## src/rtl/hitmux_sel_sequencer.sv

```systemverilog
// Purpose: pops combination records and steps the hitmux select so each 5/5 record yields five 4/5 words.
// Latency: one edge from pop (fifo_rd) to the first valid word; 4/5 and ee records stream one per cycle.
// Backpressure: out_hold freezes popping and sel stepping; sequencing resumes at the next sel on release.
module hitmux_sel_sequencer #(
  parameter int CW   = 111,
  parameter int ZW   = 12,
  parameter int CNTW = 16
) (
  input  logic            clk,
  input  logic            reset,
  input  logic            fifo_empty,
  output logic            fifo_rd,
  input  logic [CW-1:0]   fifo_comb,
  input  logic [ZW-1:0]   fifo_zeta,
  input  logic            fifo_last,
  input  logic            fifo_ee,
  input  logic            fifo_xftlast,
  input  logic            fifo_is45,
  input  logic            out_hold,
  output logic [CW-1:0]   comb_out,
  output logic [ZW-1:0]   zeta_out,
  output logic            last_out,
  output logic            ee_out,
  output logic            xftlast_out,
  output logic            is45_out,
  output logic [2:0]      sel,
  output logic            out_valid,
  output logic [CNTW-1:0] subcomb_cnt
);

  // Words still to emit for the record currently held on the outputs.
  logic [2:0] remain;
  logic       rec_last;
  logic       load;
  logic       emit;

  assign load    = (remain == 3'd0) && !fifo_empty && !out_hold;
  assign emit    = (remain != 3'd0) && !out_hold;
  assign fifo_rd = load && !reset;

  // The last flag belongs only to the final word of a record: sel 5 (4/5 or last variant) or sel 0 (ee).
  assign last_out = rec_last & ((sel == 3'b101) | (sel == 3'b000));

  // Record capture, select stepping and the emitted-word counter.
  always_ff @(posedge clk) begin
    if (reset) begin
      comb_out    <= '0;
      zeta_out    <= '0;
      rec_last    <= 1'b0;
      ee_out      <= 1'b0;
      xftlast_out <= 1'b0;
      is45_out    <= 1'b0;
      sel         <= 3'b000;
      remain      <= 3'd0;
      out_valid   <= 1'b0;
      subcomb_cnt <= '0;
    end else if (load) begin
      comb_out    <= fifo_comb;
      zeta_out    <= fifo_zeta;
      rec_last    <= fifo_last;
      ee_out      <= fifo_ee;
      xftlast_out <= fifo_xftlast;
      is45_out    <= fifo_is45;
      out_valid   <= 1'b1;
      subcomb_cnt <= subcomb_cnt + 1'b1;
      // An end-event word outranks the 5/5 flag: it is always a single sel-0 word.
      if (fifo_ee) begin
        sel    <= 3'b000;
        remain <= 3'd0;
      end else if (fifo_is45) begin
        sel    <= 3'b001;
        remain <= 3'd4;
      end else begin
        sel    <= 3'b101;
        remain <= 3'd0;
      end
    end else if (emit) begin
      sel         <= sel + 3'd1;
      remain      <= remain - 3'd1;
      out_valid   <= 1'b1;
      subcomb_cnt <= subcomb_cnt + 1'b1;
    end else begin
      out_valid <= 1'b0;
    end
  end

endmodule

```

## config.mk

```make
export PLATFORM = ihp-sg13g2
export DESIGN_NAME = hitmux_sel_sequencer
export DESIGN_NICKNAME = d
export VERILOG_FILES = /design/src/rtl/hitmux_sel_sequencer.sv
export SDC_FILE = /design/constraint.sdc
export NUM_CORES = 1
export LEC_CHECK = 0
export ABC_CLOCK_PERIOD_IN_PS = 1010
export BUFFER_PORTS_ARGS = -buffer_cell sg13g2_buf_2
export CAP_MARGIN = 20
export CORE_MARGIN = 22
export CORE_UTILIZATION = 45
export CTS_CLUSTER_DIAMETER = 40
export DETAILED_ROUTE_END_ITERATION = 8
export GPL_TIMING_DRIVEN = 0
export PLACE_DENSITY = 0.78
export SKIP_LAST_GASP = 1
export SLEW_MARGIN = 20
export SYNTH_ARGS = -nofsm -noshare
export SYNTH_HDL_FRONTEND = slang
export SYNTH_SLANG_ARGS = --single-unit
```

## constraint.sdc

```tcl
create_clock -name clk -period 1.01 [get_ports clk]
set_input_delay 0.101 -clock clk [delete_from_list [all_inputs] [get_ports clk]]
set_output_delay 0.101 -clock clk [all_outputs]
set_load 0.05 [all_outputs]
```

# Word-level counts from Yosys, hierarchy flattened

Cells that the tools add are included.

Flip-flop bits (word level): 150
Bits of input ports: 131
Output and inout bits: 148
Word-level logic and storage cells: 39

Mux-type cells: 12
Add/subtract/negate cells: 3
Reductions and logical operators: 11
Bitwise logic cells: 2
Equal/unequal tests: 1

Operator list:

| operator                                          | count |
|---|---|
| 2-to-1 mux 16 bit                                 | 2 |
| 2-to-1 mux 3 bit                                  | 8 |
| adder 16 x 1 -> 16 bit (second input constant)    | 1 |
| logical NOT 3 bit                                 | 2 |
| logical AND 1 bit                                 | 4 |
| adder 3 x 1 -> 3 bit (second input constant)      | 1 |
| equality test 3 bit (second input constant)       | 1 |
| logical NOT 1 bit                                 | 3 |
| nonzero test 3 bit                                | 1 |
| subtractor 3 x 1 -> 3 bit (second input constant) | 1 |
| 2-to-1 mux 1 bit                                  | 2 |
| nonzero test 2 bit                                | 1 |
| bitwise AND 1 bit                                 | 1 |
| OR 1 bit                                          | 1 |

# Longest topological paths before layout

Word-level depth: 4
Gate-level depth with buffers: 8
Depth with buffers taken out: 5

# Worst setup path after synthesis

Ideal clock, no wire load.

Kind: reg-to-output
Start point: register sel[0]
End point: output last_out
Slack: -0.139 ns
Arrival: 1.048 ns
Data required time: 0.909 ns
Path buffers: 1
Stages on the path, launching flop included: 4
Path through: dfrbpq_1 buf_1 xor2_1 nor3_1

Word-level cells in the longest chain between the ends: 3
Elaborated cells on any way between the ends: 4
Classes of those cells: 1 x eq/ne; 2 x bitwise; 1 x reduce/logical

Ends and longest elaborated chain:

| element                                                  | RTL line | RTL |
|---|---|---|
| start, declared                                          | 26       | `output logic [2:0] sel,` |
| start signal, assigned                                   | 78       | `sel <= sel + 3'd1;` |
| equality test 3 bit or logical NOT 3 bit (tied branches) | 42       | `assign last_out = rec_last & ((sel == 3'b101) \| (sel == 3'b000));` |
| OR 1 bit *                                               | 42       |  |
| bitwise AND 1 bit *                                      | 42       |  |
| end, declared                                            | 22       | `output logic last_out,` |

Mark *: on every way between the ends. The rest lies on a longest branch, timed or not.

# Worst setup path after layout

Start point: register remain[1]
End point: output fifo_rd

Word-level cells in the longest chain between the ends: 4

Ends and longest elaborated chain:

| element                         | RTL line | RTL |
|---|---|---|
| start, declared                 | 32       | `logic [2:0] remain;` |
| start signal, assigned          | 79       | `remain <= remain - 3'd1;` |
| logical NOT 3 bit               | 37       | `assign load = (remain == 3'd0) && !fifo_empty && !out_hold;` |
| logical AND 1 bit (2 in series) | 37       |  |
| logical AND 1 bit               | 39       | `assign fifo_rd = load && !reset;` |
| end, declared                   | 12       | `output logic fifo_rd,` |

No other way between the ends.

==> metrics.yaml <==
leakagePower_uw: 0.576
avgViaCountPerCell: 5.40
critical_path.max_stage_delay_ns: 0.18
clkLatencyLatePin_ns: 0.37
crit_type: "flip-flop to output pin"
tightest_slew_ns: 0.247
critPathCaptureType: "output pin"
period_share_pct: 135
outcome: "finished, violations left"
crit_start: "remain[1]$_SDFFE_PP0P_"
seq_power_share_pct: 48.1
initial_core_util_pct: 45.7
dp_hpwl_um: 26000
synth_area_per_cell_um2: 17.8
cp_max_fo: 3
clkSlewWorstSetupHoldPaths_ns: 0.03
synth_area_leader_cell: "dfrbpq_1"
wl_per_cell_um: 29.5
max_slew_margin_pct: 90.1
path_delay_family: "buffers and inverters"
syn_inst: 688
dieArea_um2: 43600
ir_drop_uv: 15000
htree_num_levels: 5
io_buffer_count: 277
hp-class: "input pin to flip-flop"
cts_tree: "built"
antenna_found_initial: 0
power_density_nw_per_um2: 825
grt_first_pass_wirelength_um: 58900
fin_setup_tns_ns: -28.63
drv_fanout: 1
fin_util_pct: 79.9
grt_max_degree: 17
num_antenna_cells: 0
clkPwrFrac_pct: 39.1
finalHoldViolCount: 0
multi_input_area_um2: 4320
synth_top_area_share_pct: 60.2
setup_viol: 149
synth-seq-cells: 150
switching_power_uw: 3450
rsz0062_at_grt: "yes"
first_pass_iters: 4
cts.path.max_buffers: 3
drv_slew: 0
final.setup_skew_ns: 0.00543
combPwrFrac_pct: 12.8
timing.rr.start: "remain[1]$_SDFFE_PP0P_"
rows: 43
layout-drive-gt1-share_pct: 34.6
gp_congestion: 0.599
fp.dieW_um: 209
dr_total_vias: 7451
fin_total_pwr_uw: 17600
overflow: 0
crit_arrival_ns: 1.26
timing.fmax_mhz: 732
synth.distinct_cells: 31
track_usage_pct: 12.3
seq_area_um2: 7380
cp_slowest_cell: "dfrbpq_2"
nWellTaps: 0
ys_top_cells_by_area: "dfrbpq_1 60%, nand2_1 15%, a21oi_1 9.9%"
cts_buffers: 49
num-nets-final: 1503
fill_cells: 938
violations: "max-fanout violations, negative setup slack"
ys_seq_area_share_pct: 60.2
clock_sinks: 150
syn_area_um2: 12200
setup_ws_ns: -0.356
routed_wl_um: 40700
drc: 0
maxCapViolations: 0
finalCriticalPeriod_ns: 1.37
path_buf_inv: 5
area_growth_pct: 75.0
final_antenna_net_count: 0
worstHoldStart: "reset"
drt_iter0_drc: 436
yosys_warnings: 1
grt_pass1_vias: 7570
ioPinCount: 279
intPower_uw: 14200
die_h_um: 209
core_um2: 26800
worstPathRequired_ns: 0.91
cts-root-buf: "buf_8"
swShare_pct: 19.6
start_kind: "flip-flop"
crit_chain: "nor3_2, buf_2, nand2_2, buf_8, buf_16, buf_16, nor2_2, buf_8"
-- logic make-up (layout without fill, tap and decap cells) --
group	after synthesis	after routing	synth area share, %
AO/OA/AOI/OAI	144	144	10.8
XOR/XNOR	17	17	2.02
buffers and inverters	57	601	6.74
flip-flops	150	150	60.2
other	1	150	0.0594
AND/OR/NAND/NOR	319	319	20.2
-- routing by layer --
metal	wire [µm]	global-route usage, %	vias to the layer above	share of wire, %
Metal1	-	-	3619	-
Metal2	22800	34.1	3536	56
Metal3	15200	16.2	296	37
Metal4	2690	1.07	0	6.6
Metal5	0	0	-	0
-- through the flow --
step	hold WS (ns)	cell area, µm²	setup WS (ns)	cells
finish	0.0870	21400	-0.356	1381
global route	0.0772	21400	-0.437	1381
CTS	0.0746	21400	-0.425	1383
detailed placement	0.273	16200	-0.691	1162
global placement	0.270	15900	-0.0547	1114
floorplan	0.202	13300	0.00442	837
-- cell usage after synthesis --
master,n
nand2_1,258
dfrbpq_1,150
a21oi_1,133
nor2_1,24
buf_1,17
buf_8,17
xnor2_1,12
buf_2,11
o21ai_1,8
nor3_1,7
buf_4,6
nand3_1,6
nor4_1,5
xor2_1,5
inv_1,4
nor4_2,4
and2_1,3
nand4_1,3
buf_16,2
nand3b_1,2
a21o_1,1
a21oi_2,1
a22oi_1,1
and3_1,1
and4_1,1
nand2_2,1
nand2b_1,1
nor2b_1,1
nor3_2,1
or2_1,1
tiehi,1
-- state kept, by name (all words and copies together) (netlist names) --
register,flops
subcomb_cnt,16
xftlast_out,1
sel,3
ee_out,1
zeta_out,12
is45_out,1
comb_out,111
remain,3
out_valid,1
rec_last,1
-- cells in the final DEF (no fill, tap or decap), types with 2 or more instances in the layout --
cell           instances
nor2_1                23
dfrbpq_2              17
xor2_1                 5
o21ai_1                8
buf_1                 63
nor3_1                 4
nand4_1                3
buf_8                 76
buf_4                  6
nor4_2                 8
a21oi_2               21
inv_1                 14
buf_16                34
nand2_1              229
and2_1                 2
dfrbpq_1             133
dlygate4sd3_1        128
nand3_1                6
nand3b_1               2
nand2_2               30
xnor2_1               12
nor3_2                 4
a21oi_1              113
buf_2                280
tiehi                150
-- layout make-up --
class | instances | share of cell area [%]
inverter | 4 | 0.102
clock inverter | 10 | 0.255
sequential | 150 | 34.5
timing repair buffer | 489 | 27.9
multi-input combinational | 480 | 20.2
tie | 150 | 5.09
buffer | 48 | 4.88
clock buffer | 50 | 7.07
-- power by group through the flow --
stage	clock (µW)	sequential, µW	combinational, µW
floorplan	0	8940	520
global placement	0	8530	1450
detailed placement	0	8540	1530
CTS	6880	8470	2200
global route	7210	8500	2380
finish	6890	8490	2260
-- final timing paths --
path	endpoint	depth (start not counted)	slack [ns]
hold / removal	comb_out[69]$_SDFFE_PP0P_	3	0.09
setup / recovery	fifo_rd	8	-0.36
setup reg to reg	subcomb_cnt[10]$_SDFFE_PP0P_	12	-0.33
hold reg to reg	comb_out[110]$_SDFFE_PP0P_	2	0.30
-- what timing repair did --
item | 4_1_cts | 5_1_grt
setup endpoints to repair | 148 | 150
setup buffers | 45 | 9
hold endpoints to repair | 129 | 0
pin swaps | 39 | 9
gates resized for setup | 176 | 18
hold buffers | 128 | 0
-- worst min-delay path, stage by stage --
cell	delay [ns]
buf_1	0.16
buf_8	0.13
a21oi_1	0.03
Note: power is estimated with default switching activity, not from simulation.
